$ cat config.mk
export PLATFORM = ihp-sg13g2
export DESIGN_NAME = fmc_burst_engine
export DESIGN_NICKNAME = d
export VERILOG_FILES = /design/src/rtl/fmc_pkg.sv /design/src/rtl/fmc_fifo.sv /design/src/rtl/fmc_burst_engine.sv
export SDC_FILE = /design/constraint.sdc
export NUM_CORES = 1
export LEC_CHECK = 0
export ABC_CLOCK_PERIOD_IN_PS = 1600
export BUFFER_PORTS_ARGS = -buffer_cell sg13g2_buf_1
export CORE_MARGIN = 20
export CORE_UTILIZATION = 50
export CTS_CLUSTER_SIZE = 5
export DETAILED_ROUTE_END_ITERATION = 8
export HOLD_SLACK_MARGIN = 0.03
export PLACE_DENSITY_LB_ADDON = 0.08
export SLEW_MARGIN = 20
export SYNTH_ARGS = -nofsm -noshare
export SYNTH_HDL_FRONTEND = slang
export SYNTH_HIERARCHICAL = 1
export SYNTH_SLANG_ARGS = --single-unit
$ cat constraint.sdc
create_clock -name clk_i -period 1.6 [get_ports clk_i]
set_input_delay 0.32 -clock clk_i [delete_from_list [all_inputs] [get_ports clk_i]]
set_output_delay 0.32 -clock clk_i [all_outputs]
set_load 0.02 [all_outputs]
$ cat src/rtl/fmc_pkg.sv
// Shared types and default widths for the FMC burst engine.
package fmc_pkg;

    localparam int DEF_DATA_W = 16;
    localparam int DEF_ADDR_W = 16;

    typedef enum logic [1:0] {
        ST_IDLE  = 2'd0,
        ST_WRITE = 2'd1,
        ST_READ  = 2'd2,
        ST_DRAIN = 2'd3
    } fmc_state_e;

endpackage

$ cat src/rtl/fmc_fifo.sv
// Synchronous beat FIFO with flush and occupancy count; Depth must be a power of two.
module fmc_fifo #(
    parameter int Width = 16,
    parameter int Depth = 4,
    localparam int PtrW = $clog2(Depth),
    localparam int CntW = PtrW + 1
) (
    input  logic             clk_i,
    input  logic             rst_ni,
    input  logic             flush_i,
    input  logic             push_i,
    input  logic [Width-1:0] data_i,
    input  logic             pop_i,
    output logic [Width-1:0] data_o,
    output logic             full_o,
    output logic             empty_o,
    output logic [CntW-1:0]  count_o
);

    logic [Width-1:0] mem_q [Depth];
    logic [PtrW-1:0]  wptr_q;
    logic [PtrW-1:0]  rptr_q;
    logic [CntW-1:0]  cnt_q;
    logic             do_push;
    logic             do_pop;

    assign full_o  = (cnt_q == CntW'(Depth));
    assign empty_o = (cnt_q == '0);
    assign count_o = cnt_q;
    assign data_o  = mem_q[rptr_q];
    assign do_push = push_i && !full_o;
    assign do_pop  = pop_i && !empty_o;

    // Beat storage has no reset; the pointers decide which entries are valid.
    always_ff @(posedge clk_i) begin
        if (do_push && !flush_i) mem_q[wptr_q] <= data_i;
    end

    // Pointer and occupancy bookkeeping; a flush overrides push and pop.
    always_ff @(posedge clk_i or negedge rst_ni) begin
        if (!rst_ni) begin
            wptr_q <= '0;
            rptr_q <= '0;
            cnt_q  <= '0;
        end else if (flush_i) begin
            wptr_q <= '0;
            rptr_q <= '0;
            cnt_q  <= '0;
        end else begin
            if (do_push) wptr_q <= wptr_q + 1'b1;
            if (do_pop)  rptr_q <= rptr_q + 1'b1;
            case ({do_push, do_pop})
                2'b10:   cnt_q <= cnt_q + 1'b1;
                2'b01:   cnt_q <= cnt_q - 1'b1;
                default: cnt_q <= cnt_q;
            endcase
        end
    end

endmodule

$ cat src/rtl/fmc_burst_engine.sv
// FMC burst engine: turns FMC write/read bursts into single-beat memory requests.
// Optional FMC_BURST_STATS_EN adds saturating burst and dropped-beat counters.
module fmc_burst_engine
    import fmc_pkg::*;
#(
    parameter int DataWidth = DEF_DATA_W,
    parameter int AddrWidth = DEF_ADDR_W,
    parameter int FifoDepth = 4
) (
    input  logic                 clk_i,
    input  logic                 rst_ni,
    input  logic                 burst_start_i,
    input  logic [AddrWidth-1:0] burst_addr_i,
    input  logic                 burst_we_i,
    input  logic                 burst_end_i,
    input  logic                 wr_valid_i,
    input  logic [DataWidth-1:0] wr_data_i,
    output logic                 wr_full_o,
    input  logic                 rd_pop_i,
    output logic [DataWidth-1:0] rd_data_o,
    output logic                 rd_empty_o,
    output logic                 mem_req_o,
    output logic                 mem_we_o,
    output logic [AddrWidth-1:0] mem_addr_o,
    output logic [DataWidth-1:0] mem_wdata_o,
    input  logic                 mem_gnt_i,
    input  logic                 mem_rvalid_i,
    input  logic [DataWidth-1:0] mem_rdata_i,
    output logic                 busy_o
`ifdef FMC_BURST_STATS_EN
    ,
    output logic [15:0]          stat_bursts_o,
    output logic [15:0]          stat_drops_o
`endif
);

    localparam int CntW = $clog2(FifoDepth) + 1;
    localparam logic [CntW:0] DepthCnt = (CntW + 1)'(FifoDepth);

    fmc_state_e           state_q, state_d;
    logic [AddrWidth-1:0] addr_q;
    logic [CntW-1:0]      osd_q;
    logic                 end_q, end_d;
    logic                 hold_q, hold_d;
    logic                 load_addr;
    logic                 rd_issue, rd_retire;
    logic [CntW:0]        inflight;

    logic                 wr_push, wr_pop, wr_flush, wr_full, wr_empty;
    logic [DataWidth-1:0] wr_head;
    logic [CntW-1:0]      wr_cnt;
    logic                 rd_push, rd_flush, rd_full, rd_empty;
    logic [CntW-1:0]      rd_cnt;

    fmc_fifo #(.Width(DataWidth), .Depth(FifoDepth)) u_wr_fifo (
        .clk_i   (clk_i),
        .rst_ni  (rst_ni),
        .flush_i (wr_flush),
        .push_i  (wr_push),
        .data_i  (wr_data_i),
        .pop_i   (wr_pop),
        .data_o  (wr_head),
        .full_o  (wr_full),
        .empty_o (wr_empty),
        .count_o (wr_cnt)
    );

    fmc_fifo #(.Width(DataWidth), .Depth(FifoDepth)) u_rd_fifo (
        .clk_i   (clk_i),
        .rst_ni  (rst_ni),
        .flush_i (rd_flush),
        .push_i  (rd_push),
        .data_i  (mem_rdata_i),
        .pop_i   (rd_pop_i),
        .data_o  (rd_data_o),
        .full_o  (rd_full),
        .empty_o (rd_empty),
        .count_o (rd_cnt)
    );

    // Reads already in the FIFO plus reads still in flight bound the prefetch window.
    assign inflight    = {1'b0, rd_cnt} + {1'b0, osd_q};
    assign rd_issue    = mem_req_o && !mem_we_o && mem_gnt_i;
    assign rd_retire   = mem_rvalid_i && (osd_q != '0);
    assign end_d       = (state_d == ST_WRITE) && (end_q || burst_end_i);
    assign wr_full_o   = wr_full;
    assign rd_empty_o  = rd_empty;
    assign mem_addr_o  = addr_q;
    assign mem_wdata_o = wr_head;
    assign busy_o      = (state_q != ST_IDLE);

    // Next-state, memory request and FIFO control decode.
    always_comb begin
        state_d   = state_q;
        mem_req_o = 1'b0;
        mem_we_o  = 1'b0;
        hold_d    = 1'b0;
        load_addr = 1'b0;
        wr_flush  = 1'b0;
        rd_flush  = 1'b0;
        wr_push   = 1'b0;
        wr_pop    = 1'b0;
        rd_push   = 1'b0;
        case (state_q)
            ST_IDLE: begin
                // An end pulse in the same cycle cancels the start.
                if (burst_start_i && !burst_end_i) begin
                    load_addr = 1'b1;
                    wr_flush  = 1'b1;
                    rd_flush  = 1'b1;
                    state_d   = burst_we_i ? ST_WRITE : ST_READ;
                end
            end
            ST_WRITE: begin
                wr_push = wr_valid_i;
                if (!wr_empty) begin
                    mem_req_o = 1'b1;
                    mem_we_o  = 1'b1;
                    wr_pop    = mem_gnt_i;
                end
                // Leave only once every accepted beat has been written out.
                if ((end_q || burst_end_i) && (wr_cnt == '0) && !wr_valid_i) state_d = ST_IDLE;
            end
            ST_READ: begin
                rd_push = rd_retire;
                if ((inflight < DepthCnt) && !rd_full) mem_req_o = 1'b1;
                if (burst_end_i) begin
                    // A request already on the bus must be kept until granted.
                    hold_d  = mem_req_o && !mem_gnt_i;
                    state_d = ST_DRAIN;
                end
            end
            ST_DRAIN: begin
                mem_req_o = hold_q;
                hold_d    = hold_q && !mem_gnt_i;
                if (!hold_q && (osd_q == '0)) begin
                    rd_flush = 1'b1;
                    state_d  = ST_IDLE;
                end
            end
            default: state_d = ST_IDLE;
        endcase
    end

    // FSM state register.
    always_ff @(posedge clk_i or negedge rst_ni) begin
        if (!rst_ni) state_q <= ST_IDLE;
        else         state_q <= state_d;
    end

    // Address counter, outstanding-read count and the end/hold flags.
    always_ff @(posedge clk_i or negedge rst_ni) begin
        if (!rst_ni) begin
            addr_q <= '0;
            osd_q  <= '0;
            end_q  <= 1'b0;
            hold_q <= 1'b0;
        end else begin
            end_q  <= end_d;
            hold_q <= hold_d;
            if (load_addr)                   addr_q <= burst_addr_i;
            else if (mem_req_o && mem_gnt_i) addr_q <= addr_q + 1'b1;
            case ({rd_issue, rd_retire})
                2'b10:   osd_q <= osd_q + 1'b1;
                2'b01:   osd_q <= osd_q - 1'b1;
                default: osd_q <= osd_q;
            endcase
        end
    end

`ifdef FMC_BURST_STATS_EN
    logic        burst_done;
    logic        beat_drop;
    logic [15:0] bursts_q;
    logic [15:0] drops_q;

    function automatic logic [15:0] sat_inc(input logic [15:0] v);
        return (v == 16'hFFFF) ? v : v + 16'd1;
    endfunction

    assign burst_done    = (state_q != ST_IDLE) && (state_d == ST_IDLE);
    assign beat_drop     = (state_q == ST_WRITE) && wr_valid_i && wr_full;
    assign stat_bursts_o = bursts_q;
    assign stat_drops_o  = drops_q;

    // Saturating counters of completed bursts and write beats lost to a full FIFO.
    always_ff @(posedge clk_i or negedge rst_ni) begin
        if (!rst_ni) begin
            bursts_q <= '0;
            drops_q  <= '0;
        end else begin
            if (burst_done) bursts_q <= sat_inc(bursts_q);
            if (beat_drop)  drops_q  <= sat_inc(drops_q);
        end
    end
`else
    // Statistics counters are not built in this configuration.
`endif

endmodule

==> results.yml, run 1 <==
clocking:
  clockRootBuffer: "buf_8"
  clk_path_buf_depth: 3
  cts_buffers: 49
  htree_levels: 5
  clkLatencyLatePin_ns: 0.37
  clk_pin_slew_worst_paths_ns: 0.03
  cts_tree: "built"
  clkSinkCount: 165
  ctsHoldBuffers: 0
timing:
  min_period_ns: 1.56
  fin_crit_sh: 0.973
  tightest_slew_ns: 0.288
  slew_violations: 0
  setup_slack_ns: 0.0432
  finClkSkew_ns: 0.00656
  drv_fanout: 1
  setup_violations: 0
  rsz0062_at_grt: "true"
  hold_viol: 0
  fmax_ghz: 0.642
  slew_headroom: 0.885
route:
  initialDrtViolationCount: 163
  detail_route.vias_per_cell: 5.70
  wl_metal4_um: 466
  wl_mm: 24.9
  routed-via-count: 5154
  metal3_length_mm: 10.6
  drc: 0
  ant_nets: 0
  drtPass1Iterations: 4
  wirelength_metal2_mm: 13.8
  routedWlPerCell_um: 27.5
synthesis:
  synth_area_leaders: "dfrbpq_1 56%, mux2_1 15%, mux4_1 8.4%"
  synth_top_area_cell: "dfrbpq_1"
  netlist.area_leader.share: 0.556
  netlist_area_mm2: 0.0145
  synthFlopType: "dfrbpq_1"
  synth_cell_types: 35
  synthCells: 587
  synthTopCellsByCount: "165 x dfrbpq_1, 119 x mux2_1, 32 x mux4_1, 32 x o21ai_1, 30 x nand2_1"
  ys_seq_elements: 165
  syn_area_per_cell_um2: 24.8
  yosysWarnings: 5
  synth.most_common_cell: "dfrbpq_1"
  ys_seq_area_frac: 0.556
die:
  io_pins: 110
  die_h_um: 211
  row_count: 44
  die_area_mm2: 0.0443
  initial_core_util: 0.515
  die_x_um: 211
  coreArea_mm2: 0.0283
  nWellTaps: 0
setup_path:
  rrSetupSlack_ns: 0.10
  cp_max_fo: 8
  path_cells: "nor2_2 > and2_2 > nor3_2 > o21ai_1 > o21ai_1 > buf_4 > buf_16 > buf_16"
  slowest_stage: "dfrbpq_2"
  end_kind: "output pin"
  slowest_delay_ns: 0.20
  critPathArrivalTime_ns: 1.24
  critical_path_class: "reg2out"
  critPathRequiredTime_ns: 1.28
  worstSetupStartpointType: "register"
global_route:
  grt.overflow.total: 0
  grt_pass1_wl_mm: 39.4
  gr-usage-all-layers: 0.0765
  grt_max_degree: 17
  antenna_found_initial: 0
  first_global_vias: 5752
power_and_ir_drop:
  switching_power_mw: 3.65
  seqPwrFrac: 0.503
  p_per_area_mw_per_mm2: 923
  power.leakage_nw: 780
  peakVddDrop_mv: 12.5
  pwr-share-clk: 0.262
  netSwitchingFraction: 0.223
  combPwrFrac: 0.236
  intPower_mw: 12.8
finish:
  final_nets: 959
  drive_gt1_frac: 0.112
  layout.cells.non_filler: 905
  diodes: 0
  area_growth_syn_to_layout_pct: 22.3
  fillers: 1349
placed_design:
  io_buffers: 109
  place_ws_ns: 0.0371
  placedCellCount: 842
  hpwl_mm: 19.0
  place_congestion: 0.575
status:
  violations: "fanout limit"
  status: "complete, but fails checks"
flow_run:
  maxCapViolations: 0
worst_hold_path:
  min_path_type: "in2reg"
layer usage:
| layer | global-route usage | part of all wire |
|---|---|---|
| Metal5 | 0 | 0 |
| Metal4 | 0.000199 | 0.019 |
| Metal3 | 0.117 | 0.42 |
| Metal2 | 0.198 | 0.56 |
state kept, by name (all words and copies together) (netlist names), 3 cells and up:
signal / flops
u_rd_fifo/count_o: 3
u_wr_fifo/mem_q: 64
mem_addr_o: 16
u_rd_fifo/mem_q: 64
osd_q: 3
u_wr_fifo/count_o: 3
final timing paths:
path                                                       start                         endpoint  cells past startpoint
worst max-delay path            u_rd_fifo/count_o[0]$_DFFE_PN0P_                        mem_req_o                      8
worst min-delay path                             burst_addr_i[3]        mem_addr_o[3]$_DFFE_PN0P_                      3
worst max register to register              osd_q[2]$_DFFE_PN0P_  u_rd_fifo/mem_q[3][0]$_DFFE_PP_                      8
worst min register to register   u_rd_fifo/mem_q[2][8]$_DFFE_PP_  u_rd_fifo/mem_q[2][8]$_DFFE_PP_                      1
max in group asynchronous                                 rst_ni        mem_addr_o[9]$_DFFE_PN0P_                      3
min in group asynchronous                                 rst_ni             state_q[0]$_DFF_PN0_                      1
logic make-up after synthesis:
family	count (synthesis)	share of synthesized area
other cells	2	0.000998
mux	163	0.249
buf+inv	51	0.0538
simple gates	133	0.0841
compound gates	50	0.0336
flops	165	0.556
xor+xnor	23	0.0230
metrics by stage:
step                instance area (um^2)  power, mW  TNS [ns]   util  hold WS (ns)
floorplan                          15500       11.0         0      -         0.294
global placement                   16100       11.9         0  0.568         0.308
detailed placement                 16100       12.0         0  0.568         0.309
CTS                                17700       16.5   -0.0229  0.625        0.0893
global route                       17800       17.1    -0.439  0.629        0.0850
finish                             17800       16.4         0  0.629         0.108
placed cells by master (no fill, tap or decap), types with 5 or more instances in the layout:
master / synthesis / routed
nand4_1: 8 / 8
nand3b_1: 6 / 6
buf_2: 4 / 11
and2_1: 11 / 11
buf_8: 10 / 36
a21oi_1: 9 / 9
nand2_1: 30 / 30
xnor2_1: 6 / 6
mux2_1: 119 / 119
buf_16: 5 / 18
nand3_1: 12 / 12
o21ai_1: 32 / 32
buf_1: 10 / 154
nor2_1: 17 / 17
mux4_1: 32 / 32
buf_4: 10 / 7
nor2b_1: 9 / 9
and3_1: 6 / 6
nand2b_1: 7 / 7
xor2_1: 17 / 17
mux2_2: 12 / 12
dfrbpq_2: 0 / 5
inv_1: 12 / 17
dfrbpq_1: 165 / 160
nor3_1: 10 / 7
tiehi: 2 / 128
power groups by stage:
stage / Combinational, mW / Sequential, mW / Clock [mW]
finish: 3.87 / 8.24 / 4.29
detailed placement: 3.75 / 8.29 / 0
CTS: 3.84 / 8.25 / 4.37
global placement: 3.68 / 8.24 / 0
floorplan: 2.85 / 8.18 / 0
global route: 4.19 / 8.37 / 4.57
area by class of cell:
cell class / count / area [um^2] / area share
clock buffer: 49 / 1500 / 0.0846
tie: 128 / 929 / 0.0522
timing repair buffer: 177 / 1480 / 0.0833
clock inverter: 5 / 27.2 / 0.00153
multi-input combinational: 369 / 5680 / 0.320
sequential: 165 / 8090 / 0.455
inverter: 12 / 65.3 / 0.00367
critical path: cells and delay by family, from the launching register on:
| kind | cells | cell delay (ns) |
|---|---|---|
| compound gates | 2 | 0.19 |
| buf+inv | 3 | 0.28 |
| flops | 1 | 0.20 |
| simple gates | 3 | 0.21 |
what timing repair did:
action                                 in CTS  in global routing
setup buffers                               2                  7
gates resized for setup                    10                 11
pin swaps                                   3                  3
cloned                                      0                  0
endpoints found under the hold margin       0                  0
setup endpoints to repair                  15                 37
No activity file was read; power rests on OpenSTA's default activity.
==> inputs of run 2 (changes only) <==
--- a/config.mk
+++ b/config.mk
@@ -13,6 +13,7 @@
 export DETAILED_ROUTE_END_ITERATION = 8
 export HOLD_SLACK_MARGIN = 0.03
 export PLACE_DENSITY_LB_ADDON = 0.08
+export SETUP_SLACK_MARGIN = 0.1
 export SLEW_MARGIN = 20
 export SYNTH_ARGS = -nofsm -noshare
 export SYNTH_HDL_FRONTEND = slang
==> results.yml, run 2 (synthesis gave the netlist of run 1 again) <==
status:
  status: "complete, but fails checks"
  violations: "fanout limit, setup timing"
flow_run:
  maxCapViolations: 0
placed_design:
  place_congestion: 0.549
  io_buffers: 109
  placedCellCount: 845
  hpwl_mm: 19.1
timing:
  slew_headroom: 0.893
  tightest_slew_ns: 0.270
  setup_slack_ns: -0.0155
  fin_crit_sh: 1.01
  hold_viol: 0
  fmax_ghz: 0.619
  setup_violations: 2
  finClkSkew_ns: 0.00807
  rsz0062_at_grt: "true"
  slew_violations: 0
  min_period_ns: 1.62
  drv_fanout: 1
finish:
  utilization: 0.643
  diodes: 0
  layout.cells.non_filler: 920
  area_growth_syn_to_layout_pct: 24.9
  layout_commonest_cell: "dfrbpq_1"
  layout_common_cells: "156 x dfrbpq_1, 148 x buf_1, 128 x tiehi"
  drive_gt1_frac: 0.147
  final_nets: 974
clocking:
  cts_tree: "built"
  clk_pin_slew_worst_paths_ns: 0.03
  ctsHoldBuffers: 0
  htree_levels: 5
  clkLatencyLatePin_ns: 0.37
  cts_buffers: 49
  clkSinkCount: 165
  clk_path_buf_depth: 3
  clockRootBuffer: "buf_8"
route:
  initialDrtViolationCount: 212
  wl_metal4_um: 190
  detail_route.vias_per_cell: 5.73
  ant_nets: 0
  drc: 0
  wl_mm: 25.4
  wirelength_metal2_mm: 14.3
  routedWlPerCell_um: 27.6
  metal3_length_mm: 11.0
  drtPass1Iterations: 4
  routed-via-count: 5271
global_route:
  grt_max_degree: 17
  first_global_vias: 5854
  grt.overflow.total: 0
  gr-usage-all-layers: 0.0775
  grt_pass1_wl_mm: 40.4
  antenna_found_initial: 0
die:
  row_count: 44
  die_area_mm2: 0.0443
  io_pins: 110
  die_x_um: 211
  initial_core_util: 0.515
  die_h_um: 211
  nWellTaps: 0
  coreArea_mm2: 0.0283
setup_path:
  critPathArrivalTime_ns: 1.85
  critical_path_class: "reg2reg"
  worstSetupStartpointType: "register"
  cp_max_fo: 4
  critPathRequiredTime_ns: 1.84
  end_kind: "register"
power_and_ir_drop:
  p_per_area_mw_per_mm2: 919
  peakVddDrop_mv: 9.43
  power.leakage_nw: 769
  finalPower_mw: 16.7
worst_hold_path:
  min_path_type: "in2reg"
run 2: cell count changes in the layout (fill, tap and decap cells not counted), moves of 3 or more:
cell      before  now
nor3_2         3    6
dfrbpq_1     160  156
buf_2         11   20
buf_1        154  148
nor3_1         7    4
dfrbpq_2       5    9
buf_8         36   47
run 2: power by group:
group          switching [mW]  total (mW)  internal (mW)
registers               0.594        8.24           7.65
logic                    1.80        4.15           2.35
clock network            1.33        4.30           2.97
total                    3.72        16.7           13.0
run 2: final cells by class:
cell class              instances  area, um^2
fillers                      1308       10100
flip-flops and latches        165        8100
multi-input cells             369        5720
repair buffers                192        1820
clock buffers                  49        1500
tie cells                     128         929
inverters                      12        67.1
clock inverters                 5        27.2
run 2: worst paths after layout:
kind,slack [ns],from,endpoint,cells after the start
setup reg to reg,-0.02,u_rd_fifo/count_o[0]$_DFFE_PN0P_,osd_q[1]$_DFFE_PN0P_,16
hold reg to reg,0.32,u_wr_fifo/mem_q[0][10]$_DFFE_PP_,u_wr_fifo/mem_q[0][10]$_DFFE_PP_,1
setup / recovery,-0.02,u_rd_fifo/count_o[0]$_DFFE_PN0P_,osd_q[1]$_DFFE_PN0P_,16
hold / removal,0.11,burst_addr_i[1],mem_addr_o[1]$_DFFE_PN0P_,3
max in group asynchronous,0.97,rst_ni,u_wr_fifo/wptr_q[0]$_DFFE_PN0P_,3
min in group asynchronous,0.23,rst_ni,mem_addr_o[14]$_DFFE_PN0P_,1
run 2: repair_timing:
| action | CTS | global route |
|---|---|---|
| setup endpoints to repair | 49 | 95 |
| resized for setup | 31 | 21 |
| setup buffers | 11 | 10 |
| pin swaps | 3 | 9 |
run 2: per-stage QoR:
step | cell area [um^2] | setup WS [ns] | TNS (ns) | hold WS, ns
detailed placement | 16200 | 0.0358 | 0 | 0.309
finish | 18200 | -0.0155 | -0.0191 | 0.107
global placement | 16200 | 0.0742 | 0 | 0.308
global route | 18200 | -0.114 | -0.300 | 0.0921
floorplan | 15500 | 0.153 | 0 | 0.294
CTS | 18000 | -0.0101 | -0.0101 | 0.0832
run 2: metal layers:
metal / part of all wire / track usage
Metal2: 0.56 / 0.197
Metal3: 0.43 / 0.122
Metal4: 0.0075 / 0
Metal5: 0 / 0
run 2: worst max-delay path: stages (launching register included):
cell and delay [ns]:
dfrbpq_2 0.19, nor2_2 0.04, and2_2 0.09, nor3_2 0.07, o21ai_1 0.08, buf_1 0.08
buf_1 0.06, buf_1 0.06, buf_1 0.06, buf_1 0.06, buf_1 0.06, buf_2 0.07
o21ai_1 0.15, nand4_1 0.12, buf_2 0.12, nor2b_2 0.09, a22oi_1 0.08
==> inputs of run 3 (changes only) <==
--- a/config.mk
+++ b/config.mk
@@ -5,6 +5,7 @@
 export SDC_FILE = /design/constraint.sdc
 export NUM_CORES = 1
 export LEC_CHECK = 0
+export ABC_AREA = 1
 export ABC_CLOCK_PERIOD_IN_PS = 1600
 export BUFFER_PORTS_ARGS = -buffer_cell sg13g2_buf_1
 export CORE_MARGIN = 20
==> results.yml, run 3 <==
status:
  status: "complete, but fails checks"
  violations: "fanout limit"
finish:
  drive_gt1_frac: 0.132
  layout_commonest_cell: "nand2_1"
  final_nets: 1333
  diodes: 0
  area_growth_syn_to_layout_pct: 25.0
  layout_common_cells: "231 x nand2_1, 154 x dfrbpq_1, 154 x buf_1"
  layout.cells.non_filler: 1279
  utilization: 0.649
synthesis:
  syn_area_per_cell_um2: 16.0
  synthSimpleGateAreaFrac: 0.177
  synth_cell_types: 29
  netlist.area_leader.share: 0.545
  synth_compound_area_frac: 0.176
  ys_seq_elements: 165
  synthXorXnorAreaFrac: 0.00587
  synth.most_common_cell: "nand2_1"
  synth_top_area_cell: "dfrbpq_1"
  synth_area_leaders: "dfrbpq_1 55%, nand2_1 11%, o21ai_1 8.9%"
  synthTopCellsByCount: "234 x nand2_1, 165 x dfrbpq_1, 145 x o21ai_1"
  synthFlopType: "dfrbpq_1"
  yosysWarnings: 5
  synthMuxAreaShare: 0.00245
  ys_seq_area_frac: 0.545
  synth_comb_area_leader: "simple AND/OR/NAND/NOR gates"
  synthCells: 927
  netlist_area_mm2: 0.0148
timing:
  min_period_ns: 1.52
  fmax_ghz: 0.657
  setup_violations: 0
  rsz0062_at_grt: "true"
  tightest_slew_ns: 0.250
  setup_slack_ns: 0.0771
  drv_fanout: 1
  slew_violations: 0
  tns_ns: 0
  slew_headroom: 0.900
  hold_viol: 0
  fin_crit_sh: 0.952
  finClkSkew_ns: 0.00407
flow_run:
  maxCapViolations: 0
route:
  metal3_length_mm: 13.3
  ant_nets: 0
  detail_route.vias_per_cell: 5.41
  wl_metal4_um: 238
  initialDrtViolationCount: 223
  wirelength_metal2_mm: 13.5
  routed-via-count: 6915
  routedWlPerCell_um: 21.1
  wl_mm: 27.0
  drtPass1Iterations: 4
  drc: 0
setup_path:
  critical_path_class: "reg2out"
  r2r-end: "mem_addr_o[15]$_DFFE_PN0P_"
  rrSetupSlack_ns: 0.13
  cp_max_fo: 4
  critPathRequiredTime_ns: 1.28
  r2r-start: "mem_addr_o[0]$_DFFE_PN0P_"
  crit_family: "simple AND/OR/NAND/NOR gates"
  slowest_stage: "dfrbpq_2"
  path_buf_inv: 2
  worstSetupStartpointType: "register"
  path_cells: "nor2_2 > nand2_2 > inv_2 > nor4_2 > nand3_1 > nand2_2 > or2_1 > buf_8"
  reg2regPathDepth: 10
  slowest_delay_ns: 0.20
  critPathArrivalTime_ns: 1.20
  cp_common_cell: "nand2_2"
  end_kind: "output pin"
clocking:
  cts_tree: "built"
  clkLatencyLatePin_ns: 0.37
  clockRootBuffer: "buf_8"
  clk_path_buf_depth: 3
  htree_levels: 5
  cts_buffers: 49
  clk_pin_slew_worst_paths_ns: 0.03
  clkSinkCount: 165
worst_hold_path:
  holdPathStages: 2
  min_from: "mem_gnt_i"
  whs_endpoint: "hold_q$_DFF_PN0_"
  min_path_type: "in2reg"
power_and_ir_drop:
  pwr-share-clk: 0.240
  power.leakage_nw: 736
  finalPower_mw: 18.0
  p_per_area_mw_per_mm2: 969
  peakVddDrop_mv: 16.1
  combPwrFrac: 0.274
  seqPwrFrac: 0.486
  netSwitchingFraction: 0.274
  intPower_mw: 13.1
  switching_power_mw: 4.92
die:
  initial_core_util: 0.519
  die_x_um: 212
  coreArea_mm2: 0.0286
  die_h_um: 212
  nWellTaps: 0
  row_count: 44
  io_pins: 110
  die_area_mm2: 0.0450
global_route:
  first_global_vias: 7040
  grt_max_degree: 17
  antenna_found_initial: 0
  grt_pass1_wl_mm: 42.6
  gr-usage-all-layers: 0.0794
  grt.overflow.total: 0
placed_design:
  hpwl_mm: 20.3
  place_ws_ns: 0.00227
  io_buffers: 109
  place_congestion: 0.535
  placedCellCount: 1195
[run 3: cell types whose count changed after synthesis, sizes merged, moves of 12 or more]
cell   previous run  this run
a21oi            13        88
a22oi             3        42
and2             13         1
buf              39        58
inv              12        81
mux2            131         2
mux4             32         0
nand2            30       242
nand3            12        29
nor2             19        35
o21ai            32       145
xor2             17         0
[run 3: timing repair]
| item | in CTS | in global routing |
|---|---|---|
| hold buffers | 0 | 0 |
| setup endpoints to repair | 48 | 82 |
| pin swaps | 4 | 23 |
| setup buffers | 6 | 24 |
| gates resized for setup | 54 | 59 |
| endpoints found under the hold margin | 0 | 0 |
[run 3: routing by layer]
layer   share of wire  vias up  track usage
Metal2           0.50     3074        0.178
Metal1              -     3776            -
Metal5              0        -            0
Metal4         0.0088        0            0
Metal3           0.49       65        0.143
[run 3: worst max-delay path by stage]
stage                                           startpoint                                to  slack (ns)  depth (start not counted)
after floorplan                                burst_end_i  u_wr_fifo/mem_q[2][12]$_DFFE_PP_        0.22                         10
after global placement                        mem_rvalid_i   u_rd_fifo/mem_q[3][7]$_DFFE_PP_        0.06                          8
after detailed placement                       burst_end_i   u_rd_fifo/mem_q[3][7]$_DFFE_PP_       0.002                          7
after CTS                  u_wr_fifo/rptr_q[0]$_DFFE_PN0P_                    mem_wdata_o[1]        0.10                          6
after global routing      u_rd_fifo/count_o[1]$_DFFE_PN0P_                         mem_req_o       -0.02                          8
final                     u_rd_fifo/count_o[0]$_DFFE_PN0P_                         mem_req_o        0.08                          8
[run 3: kinds of logic (layout without fill, tap and decap cells)]
family	after synthesis	after routing
muxes	2	2
and+or+nand+nor	335	335
buffers and inverters	139	365
AOI/OAI and AO/OA	278	278
DFF	165	165
other	2	128
xor gates and xnor gates	6	6
[run 3: worst reg2reg max path, stage delays in order, from the launching register on]
cell and delay [ns]:
dfrbpq_2 0.19, nand2_2 0.07, nor3_2 0.12, nand4_1 0.18
nor3_2 0.14, nand3_1 0.17, nor3_2 0.21, nand3_1 0.12
nand2_1 0.05, nand2_1 0.06, a21oi_1 0.06
[run 3: area by class of cell]
type / count / area, um^2
inverters: 81 / 463
flip-flops and latches: 165 / 8100
clock buffers: 49 / 1500
repair buffers: 230 / 2100
tie cells: 128 / 929
multi-input cells: 621 / 5410
fillers: 1492 / 10000
clock inverters: 5 / 27.2
[run 3: power by group through the flow]
stage	Clock (mW)	Combinational (mW)	Sequential, mW
2_1_floorplan	0	3.02	8.61
3_3_place_gp	0	4.25	8.72
3_5_place_dp	0	4.31	8.74
4_1_cts	4.36	4.58	8.72
5_1_grt	4.55	5.51	8.88
6_report	4.31	4.93	8.74
[run 3: per-stage QoR]
| stage | hold slack [ns] | cell area [um^2] |
|---|---|---|
| 6_report | 0.128 | 18500 |
| 3_5_place_dp | 0.280 | 16400 |
| 2_1_floorplan | 0.267 | 15700 |
| 3_3_place_gp | 0.278 | 16400 |
| 5_1_grt | 0.111 | 18500 |
| 4_1_cts | 0.106 | 18100 |
